`src/rtl/uart_fifo_pkg.sv`:
```
`default_nettype none
// ============================================================================
// Module   : uart_fifo_pkg
// Brief    : Shared mode encodings, FSM state types and baud divisor helper
//            for the UART FIFO bridge.
// Revision : 1.0
// ============================================================================
package uart_fifo_pkg;

    localparam logic [1:0] MODE_LOOP  = 2'b00;
    localparam logic [1:0] MODE_HOST  = 2'b01;
    localparam logic [1:0] MODE_PACED = 2'b10;

    typedef enum logic [1:0] {
        RX_IDLE  = 2'd0,
        RX_START = 2'd1,
        RX_DATA  = 2'd2,
        RX_STOP  = 2'd3
    } rx_state_t;

    typedef enum logic [1:0] {
        TX_IDLE  = 2'd0,
        TX_START = 2'd1,
        TX_DATA  = 2'd2,
        TX_STOP  = 2'd3
    } tx_state_t;

    function automatic int unsigned calc_div(input int unsigned clk_hz,
                                             input int unsigned baud,
                                             input int unsigned oversample);
        return clk_hz / (baud * oversample);
    endfunction

endpackage
`default_nettype wire

```
`src/rtl/uart_fifo_bridge_if.sv`:
```
`default_nettype none
// ============================================================================
// Module   : uart_fifo_bridge_if
// Brief    : Valid-ready host write/read channels of the UART FIFO bridge.
// Revision : 1.0
// ============================================================================
interface uart_fifo_bridge_if #(
    parameter int unsigned DATA_WIDTH = 8
);
    logic [DATA_WIDTH-1:0] wdata;
    logic                  wvalid;
    logic                  wready;
    logic [DATA_WIDTH-1:0] rdata;
    logic                  rvalid;
    logic                  rready;

    modport master (
        output wdata, wvalid, rready,
        input  wready, rdata, rvalid
    );

    modport slave (
        input  wdata, wvalid, rready,
        output wready, rdata, rvalid
    );
endinterface
`default_nettype wire

```
`src/rtl/sync_fifo.sv`:
```
`default_nettype none
// ============================================================================
// Module   : sync_fifo
// Brief    : First-word fall-through synchronous FIFO with fill count.
// Revision : 1.0
// ============================================================================
module sync_fifo #(
    parameter int unsigned DATA_WIDTH = 8,
    parameter int unsigned ADDR_WIDTH = 4
) (
    input  logic                  clk,
    input  logic                  rst,
    input  logic                  we,
    input  logic [DATA_WIDTH-1:0] wdata,
    input  logic                  re,
    output logic [DATA_WIDTH-1:0] rdata,
    output logic                  full,
    output logic                  empty,
    output logic [ADDR_WIDTH:0]   count
);
    localparam int unsigned         c_depth     = 2 ** ADDR_WIDTH;
    localparam logic [ADDR_WIDTH:0] c_depth_cnt = (ADDR_WIDTH + 1)'(c_depth);

    logic [DATA_WIDTH-1:0] r_mem [c_depth];
    logic [ADDR_WIDTH-1:0] r_wptr;
    logic [ADDR_WIDTH-1:0] r_rptr;
    logic [ADDR_WIDTH:0]   r_count;
    logic                  w_push;
    logic                  w_pop;

    assign full   = (r_count == c_depth_cnt);
    assign empty  = (r_count == '0);
    assign count  = r_count;
    assign rdata  = r_mem[r_rptr];
    // A push while full is dropped even if a pop frees a slot this cycle.
    assign w_push = we && !full;
    assign w_pop  = re && !empty;

    always_ff @(posedge clk) begin
        if (w_push) begin
            r_mem[r_wptr] <= wdata;
        end
    end

    always_ff @(posedge clk or posedge rst) begin
        if (rst) begin
            r_wptr  <= '0;
            r_rptr  <= '0;
            r_count <= '0;
        end else begin
            if (w_push) r_wptr <= r_wptr + 1'b1;
            if (w_pop)  r_rptr <= r_rptr + 1'b1;
            case ({w_push, w_pop})
                2'b10:   r_count <= r_count + 1'b1;
                2'b01:   r_count <= r_count - 1'b1;
                default: r_count <= r_count;
            endcase
        end
    end
endmodule
`default_nettype wire

```
`src/rtl/uart_fifo_bridge.sv`:
```
`default_nettype none
// ============================================================================
// Module   : uart_fifo_bridge
// Brief    : 16x-oversampled UART RX/TX with RX/TX FIFOs and a run-time
//            loopback / host / paced mode arbiter.
// Revision : 1.0
// ============================================================================
module uart_fifo_bridge
    import uart_fifo_pkg::*;
#(
    parameter int unsigned DATA_WIDTH = 8,
    parameter int unsigned ADDR_WIDTH = 4,
    parameter int unsigned CLK_HZ     = 100000000,
    parameter int unsigned BAUD       = 9600,
    parameter int unsigned OVERSAMPLE = 16
) (
    input  logic                  clk,
    input  logic                  rst,
    input  logic                  rx,
    output logic                  tx,
    input  logic [1:0]            mode,
    input  logic                  pace_tick,
    uart_fifo_bridge_if.slave     host,
    output logic [ADDR_WIDTH:0]   rx_count,
    output logic [ADDR_WIDTH:0]   tx_count,
    output logic                  tx_busy,
    output logic                  rx_overflow,
    output logic                  frame_err,
    input  logic                  clr_err
);
    localparam int unsigned c_div   = calc_div(CLK_HZ, BAUD, OVERSAMPLE);
    localparam int unsigned c_div_w = (c_div > 1) ? $clog2(c_div) : 1;
    localparam int unsigned c_os_w  = $clog2(OVERSAMPLE);
    localparam int unsigned c_bit_w = (DATA_WIDTH > 1) ? $clog2(DATA_WIDTH) : 1;
    localparam logic [c_div_w-1:0] c_div_last = c_div_w'(c_div - 1);
    localparam logic [c_os_w-1:0]  c_os_half  = c_os_w'(OVERSAMPLE / 2 - 1);
    localparam logic [c_os_w-1:0]  c_os_last  = c_os_w'(OVERSAMPLE - 1);
    localparam logic [c_bit_w-1:0] c_bit_last = c_bit_w'(DATA_WIDTH - 1);

    logic [c_div_w-1:0]    r_div_cnt;
    logic                  w_tick;
    logic [1:0]            r_mode;
    logic                  r_pace;
    logic                  r_rx_meta, r_rx_sync;
    logic                  r_rx_overflow, r_frame_err;
    logic                  r_tx;

    rx_state_t             r_rx_state, w_rx_state_nxt;
    logic [c_os_w-1:0]     r_rx_os, w_rx_os_nxt;
    logic [c_bit_w-1:0]    r_rx_bit, w_rx_bit_nxt;
    logic [DATA_WIDTH-1:0] r_rx_shift, w_rx_shift_nxt;
    logic                  w_rx_push, w_rx_ferr;

    tx_state_t             r_tx_state, w_tx_state_nxt;
    logic [c_os_w-1:0]     r_tx_os, w_tx_os_nxt;
    logic [c_bit_w-1:0]    r_tx_bit, w_tx_bit_nxt;
    logic [DATA_WIDTH-1:0] r_tx_shift, w_tx_shift_nxt;
    logic                  w_tx_nxt;

    logic                  w_host_mode, w_start_ok, w_loop_xfer;
    logic                  w_wready, w_rvalid;
    logic                  w_rx_pop, w_rx_full, w_rx_empty;
    logic                  w_tx_push, w_tx_pop, w_tx_full, w_tx_empty;
    logic [DATA_WIDTH-1:0] w_rx_head, w_tx_head, w_tx_wdata;

    assign w_tick = (r_div_cnt == c_div_last);

    always_ff @(posedge clk or posedge rst) begin
        if (rst) begin
            r_div_cnt <= '0;
            r_mode    <= MODE_LOOP;
            r_pace    <= 1'b0;
            r_rx_meta <= 1'b1;
            r_rx_sync <= 1'b1;
        end else begin
            r_div_cnt <= w_tick ? '0 : r_div_cnt + 1'b1;
            r_mode    <= mode;
            r_pace    <= pace_tick;
            r_rx_meta <= rx;
            r_rx_sync <= r_rx_meta;
        end
    end

    // Mode 11 behaves as host; only paced mode gates frame starts.
    assign w_host_mode = (r_mode != MODE_LOOP);
    assign w_start_ok  = (r_mode == MODE_PACED) ? r_pace : 1'b1;
    assign w_loop_xfer = !w_host_mode && !w_rx_empty && !w_tx_full;
    assign w_wready    = w_host_mode && !w_tx_full;
    assign w_rvalid    = w_host_mode && !w_rx_empty;
    assign host.wready = w_wready;
    assign host.rvalid = w_rvalid;
    assign host.rdata  = w_rvalid ? w_rx_head : '0;
    assign w_rx_pop    = w_loop_xfer || (w_rvalid && host.rready);
    assign w_tx_push   = w_loop_xfer || (w_wready && host.wvalid);
    assign w_tx_wdata  = w_loop_xfer ? w_rx_head : host.wdata;

    sync_fifo #(.DATA_WIDTH(DATA_WIDTH), .ADDR_WIDTH(ADDR_WIDTH)) u_rx_fifo (
        .clk(clk), .rst(rst), .we(w_rx_push), .wdata(r_rx_shift), .re(w_rx_pop),
        .rdata(w_rx_head), .full(w_rx_full), .empty(w_rx_empty), .count(rx_count)
    );

    sync_fifo #(.DATA_WIDTH(DATA_WIDTH), .ADDR_WIDTH(ADDR_WIDTH)) u_tx_fifo (
        .clk(clk), .rst(rst), .we(w_tx_push), .wdata(w_tx_wdata), .re(w_tx_pop),
        .rdata(w_tx_head), .full(w_tx_full), .empty(w_tx_empty), .count(tx_count)
    );

    always_ff @(posedge clk or posedge rst) begin
        if (rst) begin
            r_rx_state <= RX_IDLE;
            r_rx_os    <= '0;
            r_rx_bit   <= '0;
            r_rx_shift <= '0;
        end else begin
            r_rx_state <= w_rx_state_nxt;
            r_rx_os    <= w_rx_os_nxt;
            r_rx_bit   <= w_rx_bit_nxt;
            r_rx_shift <= w_rx_shift_nxt;
        end
    end

    always_comb begin
        w_rx_state_nxt = r_rx_state;
        w_rx_os_nxt    = r_rx_os;
        w_rx_bit_nxt   = r_rx_bit;
        w_rx_shift_nxt = r_rx_shift;
        w_rx_push      = 1'b0;
        w_rx_ferr      = 1'b0;
        if (w_tick) begin
            case (r_rx_state)
                RX_IDLE: begin
                    if (!r_rx_sync) begin
                        w_rx_state_nxt = RX_START;
                        w_rx_os_nxt    = '0;
                    end
                end
                RX_START: begin
                    if (r_rx_os == c_os_half) begin
                        // A start bit that is high again at mid-bit was a glitch.
                        w_rx_state_nxt = r_rx_sync ? RX_IDLE : RX_DATA;
                        w_rx_os_nxt    = '0;
                        w_rx_bit_nxt   = '0;
                    end else begin
                        w_rx_os_nxt = r_rx_os + 1'b1;
                    end
                end
                RX_DATA: begin
                    if (r_rx_os == c_os_last) begin
                        w_rx_os_nxt    = '0;
                        w_rx_shift_nxt = {r_rx_sync, r_rx_shift[DATA_WIDTH-1:1]};
                        if (r_rx_bit == c_bit_last) w_rx_state_nxt = RX_STOP;
                        else                        w_rx_bit_nxt   = r_rx_bit + 1'b1;
                    end else begin
                        w_rx_os_nxt = r_rx_os + 1'b1;
                    end
                end
                RX_STOP: begin
                    if (r_rx_os == c_os_last) begin
                        w_rx_state_nxt = RX_IDLE;
                        w_rx_os_nxt    = '0;
                        w_rx_push      = r_rx_sync;
                        w_rx_ferr      = !r_rx_sync;
                    end else begin
                        w_rx_os_nxt = r_rx_os + 1'b1;
                    end
                end
                default: w_rx_state_nxt = RX_IDLE;
            endcase
        end
    end

    // A set event wins over a simultaneous clear.
    always_ff @(posedge clk or posedge rst) begin
        if (rst) begin
            r_rx_overflow <= 1'b0;
            r_frame_err   <= 1'b0;
        end else begin
            if (w_rx_push && w_rx_full) r_rx_overflow <= 1'b1;
            else if (clr_err)           r_rx_overflow <= 1'b0;
            if (w_rx_ferr)              r_frame_err   <= 1'b1;
            else if (clr_err)           r_frame_err   <= 1'b0;
        end
    end

    assign rx_overflow = r_rx_overflow;
    assign frame_err   = r_frame_err;

    always_ff @(posedge clk or posedge rst) begin
        if (rst) begin
            r_tx_state <= TX_IDLE;
            r_tx_os    <= '0;
            r_tx_bit   <= '0;
            r_tx_shift <= '0;
            r_tx       <= 1'b1;
        end else begin
            r_tx_state <= w_tx_state_nxt;
            r_tx_os    <= w_tx_os_nxt;
            r_tx_bit   <= w_tx_bit_nxt;
            r_tx_shift <= w_tx_shift_nxt;
            r_tx       <= w_tx_nxt;
        end
    end

    always_comb begin
        w_tx_state_nxt = r_tx_state;
        w_tx_os_nxt    = r_tx_os;
        w_tx_bit_nxt   = r_tx_bit;
        w_tx_shift_nxt = r_tx_shift;
        w_tx_pop       = 1'b0;
        case (r_tx_state)
            TX_IDLE: begin
                if (w_start_ok && !w_tx_empty) begin
                    w_tx_pop       = 1'b1;
                    w_tx_shift_nxt = w_tx_head;
                    w_tx_os_nxt    = '0;
                    w_tx_bit_nxt   = '0;
                    w_tx_state_nxt = TX_START;
                end
            end
            TX_START: begin
                if (w_tick) begin
                    if (r_tx_os == c_os_last) begin
                        w_tx_os_nxt    = '0;
                        w_tx_state_nxt = TX_DATA;
                    end else begin
                        w_tx_os_nxt = r_tx_os + 1'b1;
                    end
                end
            end
            TX_DATA: begin
                if (w_tick) begin
                    if (r_tx_os == c_os_last) begin
                        w_tx_os_nxt    = '0;
                        w_tx_shift_nxt = {1'b0, r_tx_shift[DATA_WIDTH-1:1]};
                        if (r_tx_bit == c_bit_last) w_tx_state_nxt = TX_STOP;
                        else                        w_tx_bit_nxt   = r_tx_bit + 1'b1;
                    end else begin
                        w_tx_os_nxt = r_tx_os + 1'b1;
                    end
                end
            end
            TX_STOP: begin
                if (w_tick) begin
                    if (r_tx_os == c_os_last) begin
                        w_tx_os_nxt    = '0;
                        w_tx_state_nxt = TX_IDLE;
                    end else begin
                        w_tx_os_nxt = r_tx_os + 1'b1;
                    end
                end
            end
            default: w_tx_state_nxt = TX_IDLE;
        endcase
        // Line level is registered from the next state so tx never glitches.
        case (w_tx_state_nxt)
            TX_START: w_tx_nxt = 1'b0;
            TX_DATA:  w_tx_nxt = w_tx_shift_nxt[0];
            default:  w_tx_nxt = 1'b1;
        endcase
    end

    assign tx      = r_tx;
    assign tx_busy = (r_tx_state != TX_IDLE);
endmodule
`default_nettype wire

```
`src/flat_wrapper.sv`:
```
// flat-port wrapper written by rule: the top's interface ports become plain ports
module uart_fifo_bridge_flat import uart_fifo_pkg::*;
#(
    parameter int unsigned DATA_WIDTH = 8,
    parameter int unsigned ADDR_WIDTH = 4,
    parameter int unsigned CLK_HZ     = 100000000,
    parameter int unsigned BAUD       = 9600,
    parameter int unsigned OVERSAMPLE = 16
)
  (clk, rst, rx, tx, mode, pace_tick, rx_count, tx_count, tx_busy, rx_overflow, frame_err, clr_err, host_wdata, host_wvalid, host_rready, host_wready, host_rdata, host_rvalid);
  uart_fifo_bridge_if #(.DATA_WIDTH(DATA_WIDTH)) host_i ();
  input  logic clk;
  input  logic rst;
  input  logic rx;
  output logic tx;
  input  logic [1:0] mode;
  input  logic pace_tick;
  output logic [ADDR_WIDTH:0] rx_count;
  output logic [ADDR_WIDTH:0] tx_count;
  output logic tx_busy;
  output logic rx_overflow;
  output logic frame_err;
  input  logic clr_err;
  input wire logic [$bits(host_i.wdata)-1:0] host_wdata;
  input wire logic [$bits(host_i.wvalid)-1:0] host_wvalid;
  input wire logic [$bits(host_i.rready)-1:0] host_rready;
  output wire logic [$bits(host_i.wready)-1:0] host_wready;
  output wire logic [$bits(host_i.rdata)-1:0] host_rdata;
  output wire logic [$bits(host_i.rvalid)-1:0] host_rvalid;
  assign host_i.wdata = host_wdata;
  assign host_i.wvalid = host_wvalid;
  assign host_i.rready = host_rready;
  assign host_wready = host_i.wready;
  assign host_rdata = host_i.rdata;
  assign host_rvalid = host_i.rvalid;
  uart_fifo_bridge #(.DATA_WIDTH(DATA_WIDTH), .ADDR_WIDTH(ADDR_WIDTH), .CLK_HZ(CLK_HZ), .BAUD(BAUD), .OVERSAMPLE(OVERSAMPLE)) u_core (.clk(clk), .rst(rst), .rx(rx), .tx(tx), .mode(mode), .pace_tick(pace_tick), .host(host_i), .rx_count(rx_count), .tx_count(tx_count), .tx_busy(tx_busy), .rx_overflow(rx_overflow), .frame_err(frame_err), .clr_err(clr_err));
endmodule
```
`config.mk`:
```
export PLATFORM = ihp-sg13g2
export DESIGN_NAME = uart_fifo_bridge_flat
export DESIGN_NICKNAME = d
export VERILOG_FILES = /design/src/rtl/uart_fifo_pkg.sv /design/src/rtl/uart_fifo_bridge_if.sv /design/src/rtl/sync_fifo.sv /design/src/rtl/uart_fifo_bridge.sv /design/src/flat_wrapper.sv
export SDC_FILE = /design/constraint.sdc
export NUM_CORES = 1
export LEC_CHECK = 0
export BUFFER_PORTS_ARGS = -buffer_cell sg13g2_buf_2
export CORE_AREA = 18 18 264 267
export CTS_BUF_LIST = sg13g2_buf_8
export DETAILED_ROUTE_END_ITERATION = 10
export DIE_AREA = 0 0 282 285
export PLACE_DENSITY = 0.69
export SLEW_MARGIN = 10
export SYNTH_ARGS = -nofsm -noshare
export SYNTH_HDL_FRONTEND = slang
export SYNTH_SLANG_ARGS = --single-unit
export TNS_END_PERCENT = 5
```
`constraint.sdc`:
```
create_clock -name clk -period 1.8 [get_ports clk]
set_clock_uncertainty 0.15 [all_clocks]
set_input_delay 0.18 -clock clk [delete_from_list [all_inputs] [get_ports clk]]
set_output_delay 0.18 -clock clk [all_outputs]
set_load 0.01 [all_outputs]
```
==> results.cfg, run 1 <==
[sta]
tightestPinTransition_ps = 433
slew_headroom_pct = 82.7
finalHoldViolCount = 0
grt_setup_unrepaired = yes
period_share_pct = 97.6
holdWs_ps = 18.6
setup_tns_ps = 0
max_freq_mhz = 569
final_max_slew_viol_count = 0
drv_fanout = 0
setup_viol_count_final = 0
fin_crit_ps = 1760

[route]
ant_nets = 0
wl_per_cell_um = 28.5
drt_wl_total_um = 49400
drc = 0
metal4_length_um = 513
wl_metal2_um = 25100
wl_metal3_um = 23800
drt_iter0_drc = 410
firstDrtPassIters = 6
vias = 10500
vias_per_cell = 6.05

[grt]
overflow = 0
use_metal2_pct = 18.4
grt_usage_pct = 8.03
grt_antenna_before_repair = 0
grt_pass1_vias = 11100
grt_use_metal3_pct = 14.1
grt_pass1_wl_um = 76500
use_metal4_pct = 0.0702
globalRoute.busiestLayer = Metal2
grt_max_degree = 9

[die]
taps = 0
die_x_um = 282
rows = 65
io_pins = 41
initial_utilization_pct = 47.6
core_um2 = 60400
dieArea_um2 = 80400
die_h_um = 285

[cts]
clockBufferDepth = 3
cts.sinks = 334
clock_latency_ps = 300
h-tree-depth = 3
cts_buffers = 51
cts_root_buffer = buf_8
clk_pin_slew_ps = 30
tritoncts = done

[logic_synthesis]
synth_compound_area_share_pct = 7.64
synthTopCellsByArea = dfrbpq_1 (57%), mux2_1 (9.3%), mux4_1 (8.6%)
synth-seq-cells = 334
syn_avg_cell_area_um2 = 21.9
synth_cell_type_count = 36
postSynthCellCount = 1315
yosys.area.top_type_share_pct = 56.9
synth_comb_area_leader = multiplexers
synthSimpleGateAreaFrac_pct = 10.9
synth.mux.area_fraction_pct = 17.9
ys_warn_count = 1
synth-xor-area-share_pct = 1.82
syn-cell-area_um2 = 28800
dominantRegCellSynth = dfrbpq_1
synth_top_cell_by_area = dfrbpq_1
ys_seq_area_share_pct = 56.9

[critical_path]
end_kind = output pin
critPathLaunchType = flop
rr_startpoint = u_core.r_rx_os[2]
reg2reg_slack_ps = 50
cp_max_fo = 8
worstPathArrival_ps = 1430
slowest_delay_ps = 240
crit_path_frequent_cell = buf_2
cp_slowest_cell = mux4_1
r2r-end = u_core.u_rx_fifo.r_mem[7][7]
ff2ff_path_depth = 7
critPathKind = reg -> out
required_ps = 1470
path_cells = buf_8, buf_2, mux4_1, a22oi_1, and2_1, nor2_1, buf_2

[power_and_ir_drop]
peakVddDrop_uv = 9280
leakagePower_uw = 1.91
p_per_area_nw_per_um2 = 688

[job]
max-cap-violations = 0

[run_status]
status = complete, no violations

[placement]
place.gp.congestion = 0.501
dp_hpwl_um = 37200
dp_cells = 1665
io_buffer_count = 40

[min_path]
worstHoldStart = host_wdata[1]
min_to = u_core.u_tx_fifo.r_mem[10][1]
holdPathStages = 3
hold_path.class = in -> reg

[cells_and_area]
stdcell_count = 1731
areaGrowthSynthToFinish_pct = 15.2
nNetsFinal = 1743
antenna-diode-count = 0
drive_gt1_share_pct = 13.3
-- cells in the final DEF, fill, tap and decap left out, types with 15 or more instances in the layout --
cell type | netlist | routed
a21oi_1 | 154 | 152
a22oi_1 | 32 | 32
buf_1 | 64 | 102
buf_2 | 23 | 79
buf_4 | 31 | 15
buf_8 | 4 | 78
dfrbpq_1 | 334 | 330
inv_1 | 30 | 29
mux2_1 | 147 | 147
mux4_1 | 65 | 65
nand2_1 | 38 | 37
nand2b_1 | 18 | 18
nand3_1 | 18 | 18
nand4_1 | 15 | 15
nor2_1 | 176 | 176
o21ai_1 | 24 | 24
tiehi | 1 | 256
xnor2_1 | 31 | 31
-- cells by family (layout without fill, tap and decap cells) --
kind of cell | Yosys count | count (layout)
AOI/OAI and AO/OA | 227 | 227
xor gates and xnor gates | 36 | 36
buffers and inverters | 152 | 313
DFF | 334 | 334
muxes | 212 | 212
other | 1 | 256
and+or+nand+nor | 353 | 353
-- report_power, final --
group	internal, uW	switching [uW]
logic	2960	2460
registers	12400	724
clock network	2330	1850
-- worst max-delay path, delay by kind of cell (launching register included) --
family                 cells  cell delay [ps]
muxes                      1              240
AOI/OAI and AO/OA          1               90
buffers and inverters      3              350
and+or+nand+nor            2              230
DFF                        1              230
-- layer usage --
| layer | share of wire (%) | up-vias |
|---|---|---|
| Metal3 | 48 | 110 |
| Metal5 | 0 | - |
| Metal1 | - | 5534 |
| Metal2 | 51 | 4833 |
| Metal4 | 1.0 | 0 |
-- Yosys cell counts, types with 5 or more instances --
| library cell | count |
|---|---|
| dfrbpq_1 | 334 |
| nor2_1 | 176 |
| a21oi_1 | 154 |
| mux2_1 | 147 |
| mux4_1 | 65 |
| buf_1 | 64 |
| nand2_1 | 38 |
| a22oi_1 | 32 |
| buf_4 | 31 |
| xnor2_1 | 31 |
| inv_1 | 30 |
| o21ai_1 | 24 |
| buf_2 | 23 |
| and2_1 | 18 |
| nand2b_1 | 18 |
| nand3_1 | 18 |
| nand4_1 | 15 |
| nor3_1 | 14 |
| nor4_2 | 13 |
| nor3_2 | 12 |
| nor2b_1 | 11 |
| a21oi_2 | 8 |
| a21o_1 | 7 |
| nor4_1 | 6 |
| xor2_1 | 5 |
-- through the flow --
step           total power, uW  worst slack [ps]  util (%)  area (um^2)
2_1_floorplan            17000               160         -        30600
3_3_place_gp             18400             -22.6      52.0        31400
3_5_place_dp             18600             -44.5      52.0        31400
4_1_cts                  22800              2.55      54.6        33000
5_1_grt                  23700             -72.1      54.9        33100
6_report                 22800              43.0      54.9        33100
-- layout make-up --
cell class	instances	area, um^2
fillers	3099	27300
flip-flops and latches	334	16400
multi-input cells	828	11100
repair buffers	225	2330
tie cells	256	1860
clock buffers	57	1340
inverters	30	165
clock inverters	1	7.26
-- how the worst max path moves through the flow --
stage / startpoint / to / slack [ps] / cells after the start
CTS: u_core.u_rx_fifo.r_rptr[2] / host_rdata[7] / 3 / 7
floorplan: u_core.r_rx_state[0] / u_core.u_rx_fifo.r_mem[1][0] / 160 / 10
detailed placement: u_core.r_rx_os[1] / u_core.u_rx_fifo.r_mem[14][4] / -40 / 7
global placement: u_core.r_rx_os[1] / u_core.u_rx_fifo.r_mem[14][4] / -20 / 7
finish: u_core.u_rx_fifo.r_rptr[2] / host_rdata[7] / 40 / 7
global route: u_core.r_rx_os[2] / u_core.u_rx_fifo.r_mem[7][1] / -70 / 7
-- registers in the layout, summed over array words and instances (netlist names), 2 cells and up --
register,cells
u_core.u_rx_fifo.r_mem,128
u_core.u_tx_fifo.r_mem,128
u_core.r_div_cnt,10
u_core.r_rx_shift,8
u_core.r_tx_shift,8
u_core.u_rx_fifo.count,5
u_core.u_tx_fifo.count,5
u_core.r_rx_os,4
u_core.r_tx_os,4
u_core.u_rx_fifo.r_rptr,4
u_core.u_rx_fifo.r_wptr,4
u_core.u_tx_fifo.r_rptr,4
u_core.u_tx_fifo.r_wptr,4
u_core.r_rx_bit,3
u_core.r_tx_bit,3
u_core.r_mode,2
u_core.r_rx_state,2
u_core.r_tx_state,2
-- what timing repair did --
action | 4_1_cts | 5_1_grt
hold endpoints to repair | 10 | 0
setup buffers | 0 | 1
hold buffers | 7 | 0
gates resized for setup | 13 | 37
setup endpoints to repair | 48 | 197
pin swaps | 2 | 9
No activity file was read; power rests on OpenSTA's default activity.
==> inputs of run 2 (changes only) <==
--- a/config.mk
+++ b/config.mk
@@ -6,11 +6,12 @@
 export NUM_CORES = 1
 export LEC_CHECK = 0
 export BUFFER_PORTS_ARGS = -buffer_cell sg13g2_buf_2
-export CORE_AREA = 18 18 264 267
+export CORE_AREA = 20 20 248 251
 export CTS_BUF_LIST = sg13g2_buf_8
 export DETAILED_ROUTE_END_ITERATION = 10
-export DIE_AREA = 0 0 282 285
-export PLACE_DENSITY = 0.69
+export DIE_AREA = 0 0 268 271
+export PLACE_DENSITY = 0.78
+export SKIP_CTS_REPAIR_TIMING = 1
 export SLEW_MARGIN = 10
 export SYNTH_ARGS = -nofsm -noshare
 export SYNTH_HDL_FRONTEND = slang
==> results.cfg, run 2 (same netlist as run 1, synthesis figures left out) <==
[cells_and_area]
layout_common_cells = dfrbpq_1 (330), tiehi (256), nor2_1 (174)
layout_commonest_cell = dfrbpq_1
drive_gt1_share_pct = 13.2
antenna-diode-count = 0
nNetsFinal = 1760
stdcell_count = 1748
reg.largest.list = u_core.u_rx_fifo.r_mem (128), u_core.u_tx_fifo.r_mem (128), u_core.r_div_cnt (10)
areaGrowthSynthToFinish_pct = 16.0
n_fill_cell = 2413

[die]
initial_utilization_pct = 55.7
die_x_um = 268
die_h_um = 271
io_pins = 41
dieArea_um2 = 72600
taps = 0
core_um2 = 51600
rows = 60

[route]
wl_metal3_um = 22500
top_layer = Metal4
drt_iter0_drc = 420
wl_metal2_um = 25400
firstDrtPassIters = 5
metal4_length_um = 937
ant_nets = 0
drt_wl_total_um = 48800
vias = 10600
wl_per_cell_um = 27.9
drc = 0
vias_per_cell = 6.08

[power_and_ir_drop]
peakVddDrop_uv = 9070
switching_share_pct = 21.8
fin_total_pwr_uw = 22800
p_int_uw = 17800
power_switching_uw = 4970
power_frac_comb_pct = 24.2
leakagePower_uw = 1.35
p_per_area_nw_per_um2 = 684
power_frac_clock_pct = 18.1
pwr-share-seq_pct = 57.7

[critical_path]
worstPathArrival_ps = 1760
end_kind = flop
cp_max_fo = 8
ff2ff_path_depth = 7
required_ps = 1820
r2r-end = u_core.u_tx_fifo.r_mem[9][5]
cpLargestDelayFamily = simple AND/OR/NAND/NOR gates
critical_path.startpoint = u_core.u_tx_fifo.count[0]
worst-path-buf-inv = 2
cp_slowest_cell = nand3b_1
critPathKind = reg -> reg
critPathCapture = u_core.u_tx_fifo.r_mem[9][5]
slowest_delay_ps = 440
rr_startpoint = u_core.u_tx_fifo.count[0]
path_cells = nor4_2, and2_2, nand3b_1, buf_2, a21oi_2, buf_2, a21oi_1
crit_path_frequent_cell = buf_2
reg2reg_slack_ps = 60
critPathLaunchType = flop
path_depth = 7

[placement]
place.gp.congestion = 0.490
dp_cells = 1679
dp_hpwl_um = 37100
io_buffer_count = 40

[grt]
grt_antenna_before_repair = 0
grt_max_degree = 9
grt_pass1_wl_um = 75700
grt_pass1_vias = 11300
grt_usage_pct = 8.72
overflow = 0

[cts]
cts.sinks = 334
cts_buffers = 51
h-tree-depth = 3
clock_latency_ps = 290
clockBufferDepth = 3
clk_pin_slew_ps = 30
tritoncts = done
cts_root_buffer = buf_8

[sta]
tightestPinTransition_ps = 507
grt_setup_unrepaired = yes
slew_headroom_pct = 79.8
fin_crit_ps = 1740
finalHoldViolCount = 0
setup_viol_count_final = 0
max_freq_mhz = 575
final_max_slew_viol_count = 0
period_share_pct = 96.6
drv_fanout = 0

[min_path]
holdPathStages = 3
hold_path.class = in -> reg

[job]
max-cap-violations = 0

[run_status]
status = complete, no violations
run 2: metal layers:
layer	track usage [%]	vias up
Metal1	-	5581
Metal2	21.0	4871
Metal3	14.5	184
Metal4	0.0179	0
Metal5	0	-
run 2: how the worst min path moves through the flow:
stage | start | to
2_1_floorplan | u_core.r_rx_meta | u_core.r_rx_sync
3_3_place_gp | u_core.r_rx_meta | u_core.r_rx_sync
3_5_place_dp | u_core.r_rx_meta | u_core.r_rx_sync
4_1_cts | mode[1] | u_core.r_mode[1]
5_1_grt | host_wdata[1] | u_core.u_tx_fifo.r_mem[4][1]
6_report | host_wdata[1] | u_core.u_tx_fifo.r_mem[4][1]
run 2: power by group through the flow:
stage | combinational (uW) | clock [uW] | sequential (uW)
after floorplan | 4090 | 0 | 12900
after CTS | 5410 | 4160 | 13100
after global routing | 5960 | 4430 | 13300
after global placement | 5240 | 0 | 13200
final | 5510 | 4130 | 13200
after detailed placement | 5380 | 0 | 13200
run 2: area by class of cell:
type	count	area, um^2	area share [%]
Clock inverter	1	7.26	0.0218
Inverter	30	165	0.495
Multi-Input combinational cell	828	11100	33.2
Sequential cell	334	16400	49.1
Tie cell	256	1860	5.57
Clock buffer	57	1340	4.03
Timing Repair Buffer	242	2530	7.59
run 2: stage by stage:
stage / worst slack, ps / util (%) / hold WS [ps] / cell area (um^2) / TNS [ps]
2_1_floorplan: 160 / - / 33.6 / 30600 / 0
3_3_place_gp: 37.9 / 61.3 / 40.5 / 31600 / 0
3_5_place_dp: -7.00 / 61.3 / 37.6 / 31600 / -7.00
4_1_cts: -105 / 64.0 / -196 / 33000 / -760
5_1_grt: -25.1 / 64.6 / 13.3 / 33400 / -34.0
6_report: 60.9 / 64.6 / 38.7 / 33400 / 0
run 2: tightest hold or removal path: cells and delay by family:
family	cells	cell delay (ps)
AOI/OAI and AO/OA	2	180
buffers and inverters	1	80
==> inputs of run 3 (changes only) <==
==> constraint.sdc (replaced) <==
create_clock -name clk -period 1.8 [get_ports clk]
set_clock_uncertainty 0.15 [all_clocks]
set_input_delay 0.18 -clock clk [delete_from_list [all_inputs] [get_ports clk]]
set_output_delay 0.18 -clock clk [all_outputs]
set_load 0.05 [all_outputs]
==> results.cfg, run 3 (same netlist as run 1, synthesis figures left out) <==
[placement]
dp_hpwl_um = 37200
dpl_cell_area_um2 = 31600
place.gp.congestion = 0.490
place_ws_ps = 28.7
io_buffer_count = 40
dp_cells = 1673

[critical_path]
cp_max_fo = 8
required_ps = 1470
critPathKind = reg -> out
critPathLaunchType = flop
end_kind = output pin
worstPathArrival_ps = 1460

[grt]
grt_pass1_vias = 11100
grt_antenna_before_repair = 0
grt_max_degree = 9
grt_usage_pct = 8.86
grt_pass1_wl_um = 77000
overflow = 0

[route]
top_layer = Metal4
drt_iter0_drc = 508
drc = 0
wl_metal3_um = 22700
metal4_length_um = 1240
vias = 10700
vias_per_cell = 6.15
wl_metal2_um = 25900
wl_per_cell_um = 28.6
firstDrtPassIters = 4
drt_wl_total_um = 49800
ant_nets = 0

[sta]
drv_fanout = 0
grt_setup_unrepaired = yes
holdWs_ps = 34.7
fin_crit_ps = 1790
slew_headroom_pct = 85.9
final_max_slew_viol_count = 0
finalWorstSetupSlack_ps = 10.5
max_freq_mhz = 559
period_share_pct = 99.4
setup_viol_count_final = 0
finalHoldViolCount = 0
tightestPinTransition_ps = 354

[die]
dieArea_um2 = 72600
die_x_um = 268
die_h_um = 271
initial_utilization_pct = 55.7
io_pins = 41
rows = 60
taps = 0
core_um2 = 51600

[cells_and_area]
stdcell_count = 1743
antenna-diode-count = 0
fin_area_um2 = 33400
layout_commonest_cell = dfrbpq_1
drive_gt1_share_pct = 13.4
nNetsFinal = 1755
layout_common_cells = dfrbpq_1 (330), tiehi (256), nor2_1 (171)
reg.largest.list = u_core.u_rx_fifo.r_mem (128), u_core.u_tx_fifo.r_mem (128), u_core.r_div_cnt (10)
areaGrowthSynthToFinish_pct = 16.2
n_fill_cell = 2349

[cts]
cts.sinks = 334
clock_latency_ps = 290
cts_root_buffer = buf_8
clk_pin_slew_ps = 30
h-tree-depth = 3
cts_buffers = 51
clockBufferDepth = 3
tritoncts = done

[power_and_ir_drop]
p_per_area_nw_per_um2 = 689
leakagePower_uw = 1.36
peakVddDrop_uv = 10200

[run_status]
status = complete, no violations

[min_path]
hold_path.class = in -> reg

[job]
max-cap-violations = 0
[run 3: cell types whose count changed in the layout (fill, tap and decap cells not counted), sizes merged]
cell  previous run  this run
buf            293       288
[run 3: path summary, 6_finish.rpt]
| kind | from | end | slack (ps) | cells past startpoint |
|---|---|---|---|---|
| worst max register to register | u_core.u_rx_fifo.r_rptr[2] | u_core.u_tx_fifo.r_mem[5][2] | 50 | 9 |
| worst min register to register | u_core.r_rx_meta | u_core.r_rx_sync | 50 | 0 |
| max in group asynchronous | rst | u_core.u_rx_fifo.r_wptr[1] | 650 | 5 |
| worst min-delay path | host_wdata[1] | u_core.u_tx_fifo.r_mem[4][1] | 30 | 3 |
| min in group asynchronous | rst | u_core.r_pace | 370 | 3 |
| worst max-delay path | u_core.u_rx_fifo.r_rptr[2] | host_rdata[7] | 10 | 7 |
[run 3: final cells by class]
cell class | count | area [um^2] | share of cell area, %
flip-flops and latches | 334 | 16400 | 49.0
tie cells | 256 | 1860 | 5.56
multi-input cells | 828 | 11100 | 33.2
repair buffers | 237 | 2590 | 7.74
inverters | 30 | 165 | 0.494
clock inverters | 1 | 7.26 | 0.0217
clock buffers | 57 | 1340 | 4.02
[run 3: through the flow]
stage	util [%]	total power, uW	TNS (ps)
6_report	64.8	23000	0
5_1_grt	64.8	23900	-1530
4_1_cts	63.9	22900	-560
3_5_place_dp	61.3	18800	0
3_3_place_gp	61.3	18500	0
2_1_floorplan	-	17200	0
[run 3: where the power goes]
part | internal (uW) | switching, uW | total, uW
clock | 2330 | 1820 | 4160
sequential | 12400 | 766 | 13200
combinational | 3030 | 2620 | 5650
[run 3: critical path: stages, from the launching register on]
cell and delay, ps:
dfrbpq_1 200, buf_8 120, buf_4 120, mux4_1 230, a22oi_1 150, and2_2 170, nor2_1 50, buf_4 110
[run 3: layer usage]
metal / global-route usage [%] / vias to the layer above
Metal3: 14.6 / 191
Metal5: 0 / -
Metal2: 21.4 / 4974
Metal1: - / 5553
Metal4: 0.209 / 0
